`config.mk`:
```
export PLATFORM = asap7
export DESIGN_NAME = fxp_dot_acc
export DESIGN_NICKNAME = d
export VERILOG_FILES = /design/src/rtl/fxp_dot_acc.sv
export SDC_FILE = /design/constraint.sdc
export NUM_CORES = 1
export LEC_CHECK = 0
export BUFFER_PORTS_ARGS = -buffer_cell BUFx2_ASAP7_75t_R
export CAP_MARGIN = 20
export CORE_MARGIN = 0.5
export CORE_UTILIZATION = 60
export CORNER = BC
export DETAILED_ROUTE_END_ITERATION = 7
export MAX_ROUTING_LAYER = M5
export PLACE_DENSITY = 0.78
export SLEW_MARGIN = 5
export SYNTH_ARGS = -nofsm -noshare
export SYNTH_HDL_FRONTEND = slang
export SYNTH_SLANG_ARGS = --single-unit
```
`constraint.sdc`:
```
# times in ps, capacitances in fF
create_clock -name clk -period 690 [get_ports clk]
set_input_delay 69 -clock clk [delete_from_list [all_inputs] [get_ports clk]]
set_output_delay 69 -clock clk [all_outputs]
set_load 10 [all_outputs]
```
`src/rtl/fxp_dot_acc.sv`:
```
`default_nettype none
// +---------------------------------------------------------------------------+
// | fxp_dot_acc : streaming fixed-point dot-product accumulator (round, sat)  |
// | Revision 1.0                                                              |
// +---------------------------------------------------------------------------+
module fxp_dot_acc #(
  parameter int N     = 20,
  parameter int FRAC  = 10,
  parameter int GUARD = 4
) (
  input  logic                  clk,
  input  logic                  rst,
  input  logic                  p_valid,
  output logic                  p_ready,
  input  logic signed [2*N-1:0] p_data,
  input  logic                  p_last,
  output logic                  o_valid,
  input  logic                  o_ready,
  output logic signed [N-1:0]   o_data,
  output logic                  o_sat,
  output logic                  o_ovf
);

  localparam int AW = 2*N + GUARD;
  localparam int RW = AW + 1;
  localparam int CW = GUARD + 1;

  localparam logic [CW-1:0]        CNT_LIM = CW'(2**GUARD);
  localparam logic [CW-1:0]        CNT_TOP = CW'(2**GUARD + 1);
  localparam logic signed [RW-1:0] HALF    = RW'(2**(FRAC-1));
  localparam logic signed [RW-1:0] OMAX    = {{(RW-N+1){1'b0}}, {(N-1){1'b1}}};
  localparam logic signed [RW-1:0] OMIN    = {{(RW-N+1){1'b1}}, {(N-1){1'b0}}};

  logic signed [AW-1:0] r_acc;
  logic [CW-1:0]        r_cnt;
  logic signed [AW-1:0] w_pext;
  logic signed [AW-1:0] w_sum;
  logic signed [RW-1:0] w_rnd;
  logic signed [RW-1:0] w_r;
  logic signed [N-1:0]  w_sat_data;
  logic                 w_accept;
  logic                 w_last_acc;
  logic                 w_pos_sat;
  logic                 w_neg_sat;
  logic                 w_ovf;

  assign p_ready    = !o_valid || o_ready;
  assign w_accept   = p_valid && p_ready;
  assign w_last_acc = w_accept && p_last;

  assign w_pext = {{GUARD{p_data[2*N-1]}}, p_data};
  assign w_sum  = r_acc + w_pext;

  // One extra bit so adding the rounding half can never wrap the sum.
  assign w_rnd = {w_sum[AW-1], w_sum} + HALF;
  assign w_r   = w_rnd >>> FRAC;

  assign w_pos_sat = (w_r > OMAX);
  assign w_neg_sat = (w_r < OMIN);

  always_comb begin
    w_sat_data = w_r[N-1:0];
    if (w_pos_sat) begin
      w_sat_data = OMAX[N-1:0];
    end else if (w_neg_sat) begin
      w_sat_data = OMIN[N-1:0];
    end
  end

  // r_cnt holds the terms before the current one; the last term pushes it past 2^GUARD.
  assign w_ovf = (r_cnt >= CNT_LIM);

  always_ff @(posedge clk) begin
    if (rst) begin
      r_acc <= '0;
      r_cnt <= '0;
    end else if (w_accept) begin
      if (p_last) begin
        r_acc <= '0;
        r_cnt <= '0;
      end else begin
        r_acc <= w_sum;
        if (r_cnt != CNT_TOP) begin
          r_cnt <= r_cnt + 1'b1;
        end
      end
    end
  end

  always_ff @(posedge clk) begin
    if (rst) begin
      o_valid <= 1'b0;
      o_data  <= '0;
      o_sat   <= 1'b0;
      o_ovf   <= 1'b0;
    end else if (w_last_acc) begin
      o_valid <= 1'b1;
      o_data  <= w_sat_data;
      o_sat   <= w_pos_sat || w_neg_sat;
      o_ovf   <= w_ovf;
    end else if (o_valid && o_ready) begin
      o_valid <= 1'b0;
    end
  end

endmodule
`default_nettype wire

```
==> out/qor_table.md, run 1 <==
| Group | Metric | Value |
|:---|:---|:---|
| status | Outcome | completed |
| global routing | Global-route wire length before repair | 4483 um |
| power and ir drop | Worst voltage drop across the vdd grid | 1413 uV |
| cts | Number of buffers inserted during clock tree synthesis | 9 |
| finish | Inserted Diodes | 0 |
| setup path | Worst-path cell chain | NOR2x1, FAx1, MAJx2, OAI21x1, AO21x1, AO221x1, AND5x1, AND4x1, AND5x2, AND3x1, AND4x1, XNOR2x2, OR4x1, OR4x1, OAI21x1, AO32x1 |
| floorplan | Die width | 15.45 um |
| yosys | Top area cells in the synthesized netlist | DFFHQNx1_ASAP7_75t_R (17%), XNOR2x2_ASAP7_75t_R (9.7%), AND2x2_ASAP7_75t_R (8.1%) |
| floorplan | Cell Rows | 53 |
| yosys | #FFs+latches synth | 72 |
| routing | Number of design rule violations left after detail routing | 0 |
| sta | Pins Over Slew Limit | 0 |
| yosys | Async set or reset register ratio after synthesis | 0% |
| floorplan | Overall die height | 15.45 um |
| power and ir drop | Int Pwr | 0.3798 mW |
| placement | Port Buf Inserts | 68 |
| sta | Setup repair after global routing missed its margin | false |
| global routing | Pin count of the biggest net entering global routing | 56 |
| routing | Post-DR vias/cell | 8.427 |
| power and ir drop | Power per unit of standard cell area | 4722 nW/um2 |
| power and ir drop | Sw Ratio | 39.67% |
| setup path | Reg-to-reg setup timing slack | 176 ps |
| setup path | CP arrival | 556 ps |
| routing | Routed M3 length | 1537 um |
| finish | Core occupancy in the finished layout | 64.87% |
| cts | Insertion delay of the later-clocked pin in the worst-skew pair | 51 ps |
| cts | Number of gates resized after CTS | 0 |
| routing | Final Routed Wirelength | 2879 um |
| yosys | Syn nets | 1101 |
| placement | Routability congestion estimate | 0.6600 |
| sta | Share of the clock period used by the worst path after layout | 74.51% |
| floorplan | Number of top-level design ports | 69 |
| sta | Final total negative setup slack | 0 ps |
| yosys | Cell area after synthesis | 125.2 um2 |
| setup path | Top delay family on crit path | simple AND/OR/NAND/NOR gates |
| cts | Clock transition at the registers of the reported paths | 23 ps |
| power and ir drop | Switching Power | 0.2498 mW |
| floorplan | Area of the die | 238.6 um2 |
| power and ir drop | Sequential cell fraction of total power | 29.4% |
| floorplan | Area of the core region | 205.5 um2 |
| yosys | Share of Yosys cell area claimed by the top area cell type | 16.76% |
| cts | Buffer type at the clock tree root | BUFx4_ASAP7_75t_R |
| hold path | Class of the worst hold path | primary input to flip-flop |
| routing | Drt first-iter violations | 244 |
| sta | Post-route minimum period | 514.2 ps |
| routing | Iteration count of the initial detailed-routing pass | 4 |
| yosys | Post-Syn Area per Cell | 0.1187 um2 |
| finish | Fraction of layout instances using a drive strength above 1 | 41.42% |
| global routing | Sum of overflow across all layers after global routing | 0 |
| finish | Area growth, synth to finish | 6.473% |
| yosys | Synth Flop Type | DFFHQNx1_ASAP7_75t_R |
| placement | Half-perimeter wire length after detailed placement | 2222 um |
| setup path | Kind of start point of the critical path | flip-flop |
| cts | Number of levels in the clock H-tree | 3 |
| setup path | Critical path type | flip-flop to flip-flop |
| run | Max-cap violations | 0 |
| global routing | Via count of the first global-routing pass | 8974 |
| cts | Hold bufs inserted after CTS | 0 |
| sta | Hold violation count in the final report | 0 |
| setup path | Required arrival time at the worst endpoint | 732 ps |
| cts | Clock tree from TritonCTS | built |
| sta | Worst-case headroom to the max-slew limit | 56.28% |
| global routing | Aggregate global-route resource usage | 18.73% |
| sta | Final number of setup-violating endpoints | 0 |
| yosys | Yosys warnings | 1 |
| power and ir drop | Part of the total power dissipated in the clock network | 24.0% |
| finish | Number of filler cells placed in the layout | 1180 |
| yosys | Count of mapped cells out of synthesis | 1055 |
| setup path | Worst path max stage delay | 50 ps |
| yosys | Share of synthesized area occupied by flip-flops and latches | 16.76% |
| routing | Per-cell routed wire length | 2.385 um |
| routing | M2 wire length | 1018 um |
| routing | Total via count after detailed routing | 10.17k |
| setup path | Maximum net fanout on the critical path | 20 |
| setup path | Crit path buf inv count | 0 |
| routing | Antenna Violating Nets Remaining | 0 |
| sta | Maximum clock frequency | 1945 MHz |
| cts | Count of buffers added by post-CTS timing repair for setup | 0 |
| sta | Worst Skew | 4.353 ps |
| power and ir drop | Leakage | 93.06 nW |
| power and ir drop | Power share of the combinational group | 46.5% |
| setup path | Critical Path End Type | flip-flop |
| yosys | Number of library cell types mapped by synthesis | 51 |
| cts | CTS sink count | 72 |
| sta | Measured slew at the worst slew-check pin | 139.9 ps |
| routing | Amount of wire on M4 after detailed routing | 261 um |
| yosys | Dominant cell type by area after synthesis | DFFHQNx1_ASAP7_75t_R |
| floorplan | Starting Density | 60.93% |
| finish | Net count, final | 1142 |
| setup path | Slowest library cell on the worst path | DFFHQNx1_ASAP7_75t_R |
| cts | Number of buffers on the longest clock path | 2 |
## through the flow
stage / total power [mW] / hold slack (ps) / worst slack (ps) / instances / area [um2]
finish: 0.6297 / 38.79 / 175.8 / 1207 / 133.3
global route: 0.6451 / 35.98 / 160.3 / 1207 / 133.3
CTS: 0.6285 / 37.51 / 178.1 / 1207 / 133.3
detailed placement: 0.4821 / 42.14 / 135.2 / 1191 / 130.4
global placement: 0.4812 / 42.81 / 139.3 / 1191 / 130.4
floorplan: 0.4425 / 40.71 / 194.6 / 1055 / 125.2
## worst min-delay path: stages
cell	delay [ps]
BUFx2_ASAP7_75t_R	10
OR2x2_ASAP7_75t_R	16
AOI21x1_ASAP7_75t_R	8
## cells in the mapped netlist (9+ instances only)
cell	instances
AOI21x1_ASAP7_75t_R	31
XOR2x2_ASAP7_75t_R	26
AND2x2_ASAP7_75t_R	116
BUFx2_ASAP7_75t_R	38
NOR2x1_ASAP7_75t_R	39
OR3x1_ASAP7_75t_R	20
AOI22x1_ASAP7_75t_R	24
NAND2x1_ASAP7_75t_R	50
AO21x1_ASAP7_75t_R	62
INVx1_ASAP7_75t_R	97
XNOR2x2_ASAP7_75t_R	76
OR2x2_ASAP7_75t_R	26
DFFHQNx1_ASAP7_75t_R	72
AO32x1_ASAP7_75t_R	29
AND5x1_ASAP7_75t_R	12
OAI21x1_ASAP7_75t_R	18
AOI211x1_ASAP7_75t_R	9
AND4x1_ASAP7_75t_R	27
AND3x1_ASAP7_75t_R	72
OA21x2_ASAP7_75t_R	44
OR4x1_ASAP7_75t_R	15
OA211x2_ASAP7_75t_R	29
AO22x1_ASAP7_75t_R	30
AO221x1_ASAP7_75t_R	15
NAND3x1_ASAP7_75t_R	10
## power by group through the flow
stage	combinational, mW	clock (mW)	sequential (mW)
6_report	0.293	0.151	0.185
5_1_grt	0.302	0.157	0.186
4_1_cts	0.291	0.152	0.185
3_5_place_dp	0.290	0	0.192
3_3_place_gp	0.290	0	0.192
2_1_floorplan	0.253	0	0.189
## metal layers
layer	global-route usage (%)	share of wire (%)
M2	31.99	35
M3	31.93	53
M4	2.447	9.1
M5	2.912	2.1
M6	-	0
M7	-	0
## layout by cell type (no fill, tap or decap), drive strengths merged, types with 40 or more instances in the layout
cell type,count
NAND2,50
DFFHQN,72
OA21,44
XNOR2,78
INV,101
BUF,82
NOR2,40
AND2,117
AND3,74
AO21,62
## cell families after synthesis
group           share of synthesized area [%]
flops                                   16.76
xor+xnor                                13.34
buf+inv                                 5.995
fa+ha+maj                               1.001
compound gates                          31.83
simple gates                            31.07
## flip-flops by register name (all words and copies together) (netlist names)
name,count
r_acc,44
o_data,20
r_cnt,5
o_ovf,1
o_sat,1
o_valid,1
## final cells by class
class	count	area, um2	share of cell area, %
clock buffers	11	1.793	1.345
flip-flops and latches	72	21.00	15.74
multi-input cells	843	96.74	72.55
repair buffers	71	5.220	3.914
well taps	106	3.091	2.318
inverters	99	4.359	3.269
clock inverters	5	1.152	0.8638
## path summary, 6_finish.rpt
path | startpoint | end | depth (start not counted)
worst min-delay path | o_ready | o_valid$_SDFFE_PP0P_ | 3
worst min register to register | o_sat$_SDFFE_PP0P_ | o_sat$_SDFFE_PP0P_ | 1
worst max-delay path | r_acc[0]$_SDFFE_PP0P_ | o_data[18]$_SDFFE_PP0P_ | 16
worst max register to register | r_acc[0]$_SDFFE_PP0P_ | o_data[18]$_SDFFE_PP0P_ | 16
No activity file was read; power rests on OpenSTA's default activity.
==> inputs of run 2 (changes only) <==
- CORE_UTILIZATION: 60 -> 56
- PLACE_DENSITY: 0.78 -> 0.77
- clock period: 690 -> 460 ps (I/O delays scaled with it)
==> out/qor_table.md, run 2 (synthesis gave the netlist of run 1 again) <==
| Group | Metric | Value | Change |
|:---|:---|:---|:---|
| power and ir drop | Switching Power | 0.4016 mW | +61% |
| setup path | Maximum net fanout on the critical path | 5 | -75% |
| setup path | FF-to-FF Start | r_acc[0]$_SDFFE_PP0P_ |  |
| cts | Number of buffers inserted during clock tree synthesis | 9 | unchanged |
| power and ir drop | Worst voltage drop across the vdd grid | 3681 uV | +160% |
| setup path | Worst-path cell chain | NOR2x1, FAx1, MAJx2, OAI21x1, AO21x2, AO221x1, AND5x1, AND4x2, AND5x2, AND3x4, AND5x2, XNOR2x2, BUFx3, AND5x2, AND5x2, NOR2x2, AO32x1 |  |
| finish | Area of the multi-input gates | 98.88 um2 | +2.2% |
| finish | Area growth, synth to finish | 20.03% |  |
| cts | Buffer type at the clock tree root | BUFx4_ASAP7_75t_R |  |
| sta | Post-route minimum period | 461.5 ps | -52.63 ps |
| routing | Final Routed Wirelength | 3171 um | +10% |
| sta | Worst-case headroom to the max-slew limit | 65.33% | +9.0 points |
| global routing | Global-route wire length before repair | 4776 um | +6.5% |
| cts | Clock tree from TritonCTS | built |  |
| finish | Core occupancy in the finished layout | 67.92% | +3.1 points |
| cts | Hold bufs inserted after CTS | 0 | unchanged |
| sta | Maximum clock frequency | 2167 MHz | +11% |
| finish | Largest registers | r_acc: 44 flops, o_data: 20 flops, r_cnt: 5 flops |  |
| finish | Net count, final | 1307 | +14% |
| floorplan | Number of top-level design ports | 69 | unchanged |
| sta | Final worst slack | -1.521 ps | -177.4 ps |
| hold path | Hold-critical path depth | 3 | unchanged |
| cts | Clock transition at the registers of the reported paths | 24 ps | about the same |
| hold path | Hold_sp | o_ready |  |
| setup path | Logic depth of the worst register-to-register path | 17 | +1 |
| placement | Port Buf Inserts | 68 | unchanged |
| power and ir drop | Int Pwr | 0.6622 mW | +74% |
| power and ir drop | Part of the total power dissipated in the clock network | 24.2% | +0.2 points |
| status | Outcome | complete, but fails checks |  |
| setup path | Critical path type | flip-flop to flip-flop |  |
| finish | Sequential cell area | 21.00 um2 | unchanged |
| floorplan | Starting Density | 56.59% | -4.3 points |
| finish | Inserted Diodes | 0 | unchanged |
| sta | Hold violation count in the final report | 0 | unchanged |
| routing | Number of design rule violations left after detail routing | 0 | unchanged |
| setup path | Slowest library cell on the worst path | DFFHQNx1_ASAP7_75t_R |  |
| setup path | Worst path max stage delay | 43 ps | -7 ps |
| status | Violated checks | negative setup slack |  |
| setup path | Most used cell along the critical path | AND5x2_ASAP7_75t_R |  |
| floorplan | Overall die height | 15.95 um | +3.3% |
| routing | Post-DR vias/cell | 8.023 | -4.8% |
| cts | Number of levels in the clock H-tree | 3 | unchanged |
| finish | Highest-count cells in the layout ignoring fill and taps | BUFx3_ASAP7_75t_R (159), AND2x2_ASAP7_75t_R (113), INVx1_ASAP7_75t_R (94) |  |
| hold path | Endpoint of the worst hold-timing path | o_valid$_SDFFE_PP0P_ |  |
| floorplan | Cell Rows | 55 | +3.8% |
| routing | Antenna Violating Nets Remaining | 0 | unchanged |
| cts | CTS sink count | 72 | unchanged |
| setup path | Crit path buf inv count | 1 | +1 |
| cts | Insertion delay of the later-clocked pin in the worst-skew pair | 52 ps | about the same |
| routing | Total via count after detailed routing | 11.04k | +8.5% |
| global routing | Pin count of the biggest net entering global routing | 44 | -21% |
| sta | Share of the clock period used by the worst path after layout | 100.3% | +26 points |
| global routing | Aggregate global-route resource usage | 19.33% | +0.59 points |
| routing | Iteration count of the initial detailed-routing pass | 6 | +2 |
| global routing | Sum of overflow across all layers after global routing | 0 | unchanged |
| finish | Number of filler cells placed in the layout | 1145 | -3.0% |
| finish | Max reg flops | 44 | unchanged |
| power and ir drop | Sw Ratio | 37.75% | -1.9 points |
| setup path | Kind of start point of the critical path | flip-flop |  |
| routing | Drt first-iter violations | 243 | -0.41% |
| power and ir drop | Power share of the combinational group | 49.8% | +3.3 points |
| floorplan | Area of the die | 254.5 um2 | +6.7% |
| finish | Register with the highest flop count | r_acc |  |
| sta | Worst Skew | 5.413 ps | +1.060 ps |
| placement | Half-perimeter wire length after detailed placement | 2456 um | +11% |
| setup path | CP arrival | 511 ps | -45 ps |
| global routing | Via count of the first global-routing pass | 9833 | +9.6% |
| power and ir drop | Power per unit of standard cell area | 7077 nW/um2 | +50% |
| finish | Leading cell type in the layout, fill and taps excluded | BUFx3_ASAP7_75t_R |  |
| finish | Fraction of layout instances using a drive strength above 1 | 50.39% | +9.0 points |
| placement | Routability congestion estimate | 0.6965 | +5.5% |
| setup path | Capture instance of the worst register-to-register path | o_data[1]$_SDFFE_PP0P_ |  |
| run | Max-cap violations | 0 | unchanged |
| setup path | Required arrival time at the worst endpoint | 510 ps | -222 ps |
| power and ir drop | Sequential cell fraction of total power | 26.0% | -3.4 points |
| power and ir drop | Leakage | 108.9 nW | +17% |
| routing | Per-cell routed wire length | 2.305 um | -3.4% |
| placement | Placed Cells incl. Taps | 1342 | +13% |
| setup path | Top delay family on crit path | simple AND/OR/NAND/NOR gates |  |
| floorplan | Area of the core region | 221.3 um2 | +7.7% |
| power and ir drop | Final total power | 1.064 mW | +69% |
| setup path | Critical Path End Type | flip-flop |  |
| finish | Non-filler cells in the finished layout | 1376 | +14% |
| sta | Measured slew at the worst slew-check pin | 111.0 ps | -28.94 ps |
| sta | Final number of setup-violating endpoints | 5 | +5 |
| cts | Number of buffers on the longest clock path | 2 | unchanged |
| hold path | Class of the worst hold path | primary input to flip-flop |  |
| sta | Pins Over Slew Limit | 0 | unchanged |
| setup path | Reg-to-reg setup timing slack | -2 ps | -177 ps |
| floorplan | Die width | 15.95 um | +3.3% |
| sta | Setup repair after global routing missed its margin | true |  |
[run 2: cell types whose count changed in the layout (fill, tap and decap cells not counted), sizes merged]
cell	delta
NOR2	+3
CKINVDC	-1
BUF	+163
[run 2: what timing repair did]
item,in CTS,in global routing
setup buffers,1,11
pin swaps,3,44
resized for setup,1,23
setup endpoints to repair,19,20
gates cloned,0,6
[run 2: worst max path at each step]
stage	depth (start not counted)	endpoint	startpoint	slack [ps]
floorplan	19	o_data[13]$_SDFFE_PP0P_	p_data[0]	0.4
global placement	19	o_data[18]$_SDFFE_PP0P_	p_data[0]	-21
detailed placement	19	o_data[18]$_SDFFE_PP0P_	p_data[0]	-27
CTS	17	o_data[1]$_SDFFE_PP0P_	r_acc[0]$_SDFFE_PP0P_	0.01
global route	16	o_data[3]$_SDFFE_PP0P_	r_acc[1]$_SDFFE_PP0P_	-9
finish	17	o_data[1]$_SDFFE_PP0P_	r_acc[0]$_SDFFE_PP0P_	-2
[run 2: metal layers]
metal / routed length (um) / vias to the layer above / track usage, %
M6: 0 / 0 / -
M3: 1716 / 732 / 33.78
M2: 1085 / 5964 / 32.62
M5: 58 / 0 / 2.584
M1: - / 4256 / -
M4: 311 / 87 / 2.243
M7: 0 / - / -
[run 2: through the flow]
step	hold slack (ps)	setup TNS (ps)	area, um2	worst slack, ps
3_5_place_dp	43.02	-506.9	144.2	-27.29
6_report	15.58	-6.327	150.3	-1.521
4_1_cts	13.89	0	147.4	0.01421
5_1_grt	13.90	-114.6	150.3	-8.731
3_3_place_gp	42.95	-380.7	144.2	-20.98
2_1_floorplan	40.71	0	125.9	0.4208
[run 2: worst reg2reg max path, delay by kind of cell, from the launching register on]
kind | cells | stage delay [ps]
AND/OR/NAND/NOR | 9 | 248
AO/OA/AOI/OAI | 4 | 86
XOR/XNOR | 1 | 23
flip-flops | 1 | 43
buffers and inverters | 1 | 13
adder cells (fa/ha/maj) | 2 | 46
[run 2: cell type report]
cell class	instances	share of cell area, %
clock buffer	12	1.484
multi-input combinational	846	65.77
tap	110	2.134
sequential	72	13.97
timing repair buffer	233	13.13
clock inverter	4	0.5819
inverter	99	2.929
[run 2: power groups by stage]
stage / Combinational [mW] / Clock, mW / Sequential (mW)
floorplan: 0.383 / 0 / 0.284
detailed placement: 0.508 / 0 / 0.286
CTS: 0.510 / 0.258 / 0.277
finish: 0.530 / 0.257 / 0.277
global route: 0.544 / 0.265 / 0.278
global placement: 0.505 / 0 / 0.286
==> inputs of run 3 (changes only) <==
- GPL_TIMING_DRIVEN: default -> 0
==> out/qor_table.md, run 3 (synthesis gave the netlist of run 1 again) <==
| Group | Metric | Value | Change |
|:---|:---|:---|:---|
| status | Outcome | complete, but fails checks |  |
| status | Violated checks | negative setup slack |  |
| routing | Number of design rule violations left after detail routing | 0 | unchanged |
| finish | Highest-count cells in the layout ignoring fill and taps | AND2x2_ASAP7_75t_R (112), BUFx2_ASAP7_75t_R (98), INVx1_ASAP7_75t_R (95) |  |
| finish | Inserted Diodes | 0 | unchanged |
| finish | Core occupancy in the finished layout | 64.47% | -3.5 points |
| routing | Antenna Violating Nets Remaining | 0 | unchanged |
| finish | Area growth, synth to finish | 13.93% |  |
| finish | Fraction of layout instances using a drive strength above 1 | 47.13% | -3.3 points |
| setup path | Kind of start point of the critical path | flip-flop |  |
| sta | Final worst slack | -8.841 ps | -7.319 ps |
| cts | Insertion delay of the later-clocked pin in the worst-skew pair | 52 ps | about the same |
| sta | Final total negative setup slack | -101.8 ps | -95.51 ps |
| cts | Buffer type at the clock tree root | BUFx4_ASAP7_75t_R |  |
| setup path | Worst-path cell chain | INVx1, FAx1, MAJx2, OAI21x1, AO21x2, AO221x1, AND5x1, AND4x2, AND2x4, AND5x2, AND5x1, XNOR2x2, OR4x1, OR4x1, OAI21x1, BUFx3, AO32x1 |  |
| finish | Number of filler cells placed in the layout | 1220 | +6.6% |
| placement | Routability congestion estimate | 0.6977 | +0.17% |
| cts | Clock transition at the registers of the reported paths | 25 ps | about the same |
| run | Max-cap violations | 0 | unchanged |
| finish | Max reg flops | 44 | unchanged |
| sta | Worst-case headroom to the max-slew limit | 78.86% | +14 points |
| finish | Largest registers | r_acc: 44 flops, o_data: 20 flops, r_cnt: 5 flops |  |
| routing | Final Routed Wirelength | 3169 um | about the same |
| sta | Pins Over Slew Limit | 0 | unchanged |
| floorplan | Area of the die | 254.5 um2 | unchanged |
| placement | Placed Cells incl. Taps | 1228 | -8.5% |
| placement | Placed inst area | 133.7 um2 | -7.3% |
| finish | Area of the multi-input gates | 98.55 um2 | -0.34% |
| cts | Number of levels in the clock H-tree | 3 | unchanged |
| routing | Drt first-iter violations | 284 | +17% |
| finish | Register with the highest flop count | r_acc |  |
| floorplan | Area of the core region | 221.3 um2 | unchanged |
| power and ir drop | Leakage | 102.3 nW | -6.1% |
| sta | Maximum clock frequency | 2133 MHz | -1.6% |
| floorplan | Die width | 15.95 um | unchanged |
| power and ir drop | Power per unit of standard cell area | 7124 nW/um2 | +0.67% |
| finish | Non-filler cells in the finished layout | 1296 | -5.8% |
| finish | Area of all placed cells without fillers | 142.7 um2 | -5.1% |
| setup path | CP arrival | 510 ps | about the same |
| power and ir drop | Worst voltage drop across the vdd grid | 2379 uV | -35% |
| global routing | Pin count of the biggest net entering global routing | 16 | -64% |
| floorplan | Overall die height | 15.95 um | unchanged |
| finish | Leading cell type in the layout, fill and taps excluded | AND2x2_ASAP7_75t_R |  |
| routing | Total via count after detailed routing | 10.57k | -4.2% |
| sta | Share of the clock period used by the worst path after layout | 101.9% | +1.6 points |
| placement | Port Buf Inserts | 63 | -7.4% |
| global routing | Aggregate global-route resource usage | 19.67% | +0.35 points |
| global routing | Sum of overflow across all layers after global routing | 0 | unchanged |
| floorplan | Starting Density | 56.59% | unchanged |
| floorplan | Cell Rows | 55 | unchanged |
| hold path | Class of the worst hold path | primary input to flip-flop |  |
| setup path | Maximum net fanout on the critical path | 5 | unchanged |
| sta | Final number of setup-violating endpoints | 19 | +14 |
| routing | Per-cell routed wire length | 2.445 um | +6.1% |
| cts | Hold bufs inserted after CTS | 0 | unchanged |
| sta | Setup repair after global routing missed its margin | true |  |
| sta | Hold violation count in the final report | 0 | unchanged |
| setup path | Required arrival time at the worst endpoint | 501 ps | -8 ps |
| finish | Net count, final | 1227 | -6.1% |
| routing | Post-DR vias/cell | 8.157 | +1.7% |
| finish | Sequential cell area | 21.02 um2 | +0.14% |
| setup path | Worst path max stage delay | 46 ps | +3 ps |
| global routing | Global-route wire length before repair | 4784 um | +0.17% |
| cts | Clock tree from TritonCTS | built |  |
| placement | Half-perimeter wire length after detailed placement | 2469 um | +0.52% |
| sta | Post-route minimum period | 468.8 ps | +7.319 ps |
| cts | CTS sink count | 72 | unchanged |
| setup path | Critical path type | flip-flop to flip-flop |  |
| power and ir drop | Final total power | 1.017 mW | -4.4% |
| global routing | Via count of the first global-routing pass | 9463 | -3.8% |
| setup path | Slowest library cell on the worst path | DFFHQNx1_ASAP7_75t_R |  |
| cts | Number of buffers inserted during clock tree synthesis | 9 | unchanged |
| cts | Number of buffers on the longest clock path | 2 | unchanged |
| sta | Measured slew at the worst slew-check pin | 67.63 ps | -43.32 ps |
| routing | Iteration count of the initial detailed-routing pass | 4 | -2 |
| setup path | Critical Path End Type | flip-flop |  |
| sta | Worst Skew | 5.067 ps | -0.3465 ps |
| floorplan | Number of top-level design ports | 69 | unchanged |
==> run 3: changes by cell type in the layout (fill, tap and decap cells not counted), sizes merged <==
cell	before	now
INV	101	102
BUF	245	168
NOR2	43	40
CKINVDC	2	1
==> run 3: stage by stage <==
step	setup slack (ps)	hold WS, ps
2_1_floorplan	0.4208	40.71
3_3_place_gp	-45.12	43.85
3_5_place_dp	-47.04	43.46
4_1_cts	-5.740	18.23
5_1_grt	-16.49	18.53
6_report	-8.841	19.43
==> run 3: what timing repair did <==
action,in CTS,in global routing
gates resized for setup,15,8
setup buffers,32,19
endpoints found under the setup margin,20,20
cloned,3,0
pin swaps,32,29
==> run 3: path summary, 6_finish.rpt <==
path,depth (start not counted),endpoint,slack [ps],start
max,17,o_data[3]$_SDFFE_PP0P_,-9,r_acc[1]$_SDFFE_PP0P_
min,3,r_acc[0]$_SDFFE_PP0P_,19,p_data[0]
max reg2reg,17,o_data[3]$_SDFFE_PP0P_,-9,r_acc[1]$_SDFFE_PP0P_
min reg2reg,1,o_sat$_SDFFE_PP0P_,44,o_sat$_SDFFE_PP0P_
==> run 3: power breakdown <==
part	leakage, nW	switching [mW]	internal, mW	total (mW)
Combinational	87.9	0.266	0.218	0.484
Sequential	11.8	0.0115	0.263	0.275
Clock	2.50	0.115	0.143	0.257
Total	102	0.392	0.625	1.02
==> run 3: critical path: cells and delay by family (launching register included) <==
kind	cells	cell delay, ps
and+or+nand+nor	7	200
AOI/OAI and AO/OA	5	97
adders and majority gates	2	48
DFF	1	46
buffers and inverters	2	34
xor gates and xnor gates	1	27
==> run 3: routing by layer <==
metal  up-vias  wire length [um]  global-route usage (%)
M1        4091                 -                       -
M2        5727              1115                   32.90
M3         647              1672                   33.05
M4         106               292                   3.428
M5           0                88                   3.582
M6           0                 0                       -
M7           -                 0                       -
==> run 3: layout make-up <==
class	count	share of cell area, %
multi-input combinational	843	69.06
timing repair buffer	117	6.652
buffer	39	2.156
clock buffer	12	1.563
sequential	72	14.73
inverter	99	3.076
clock inverter	4	0.5109
tap	110	2.248
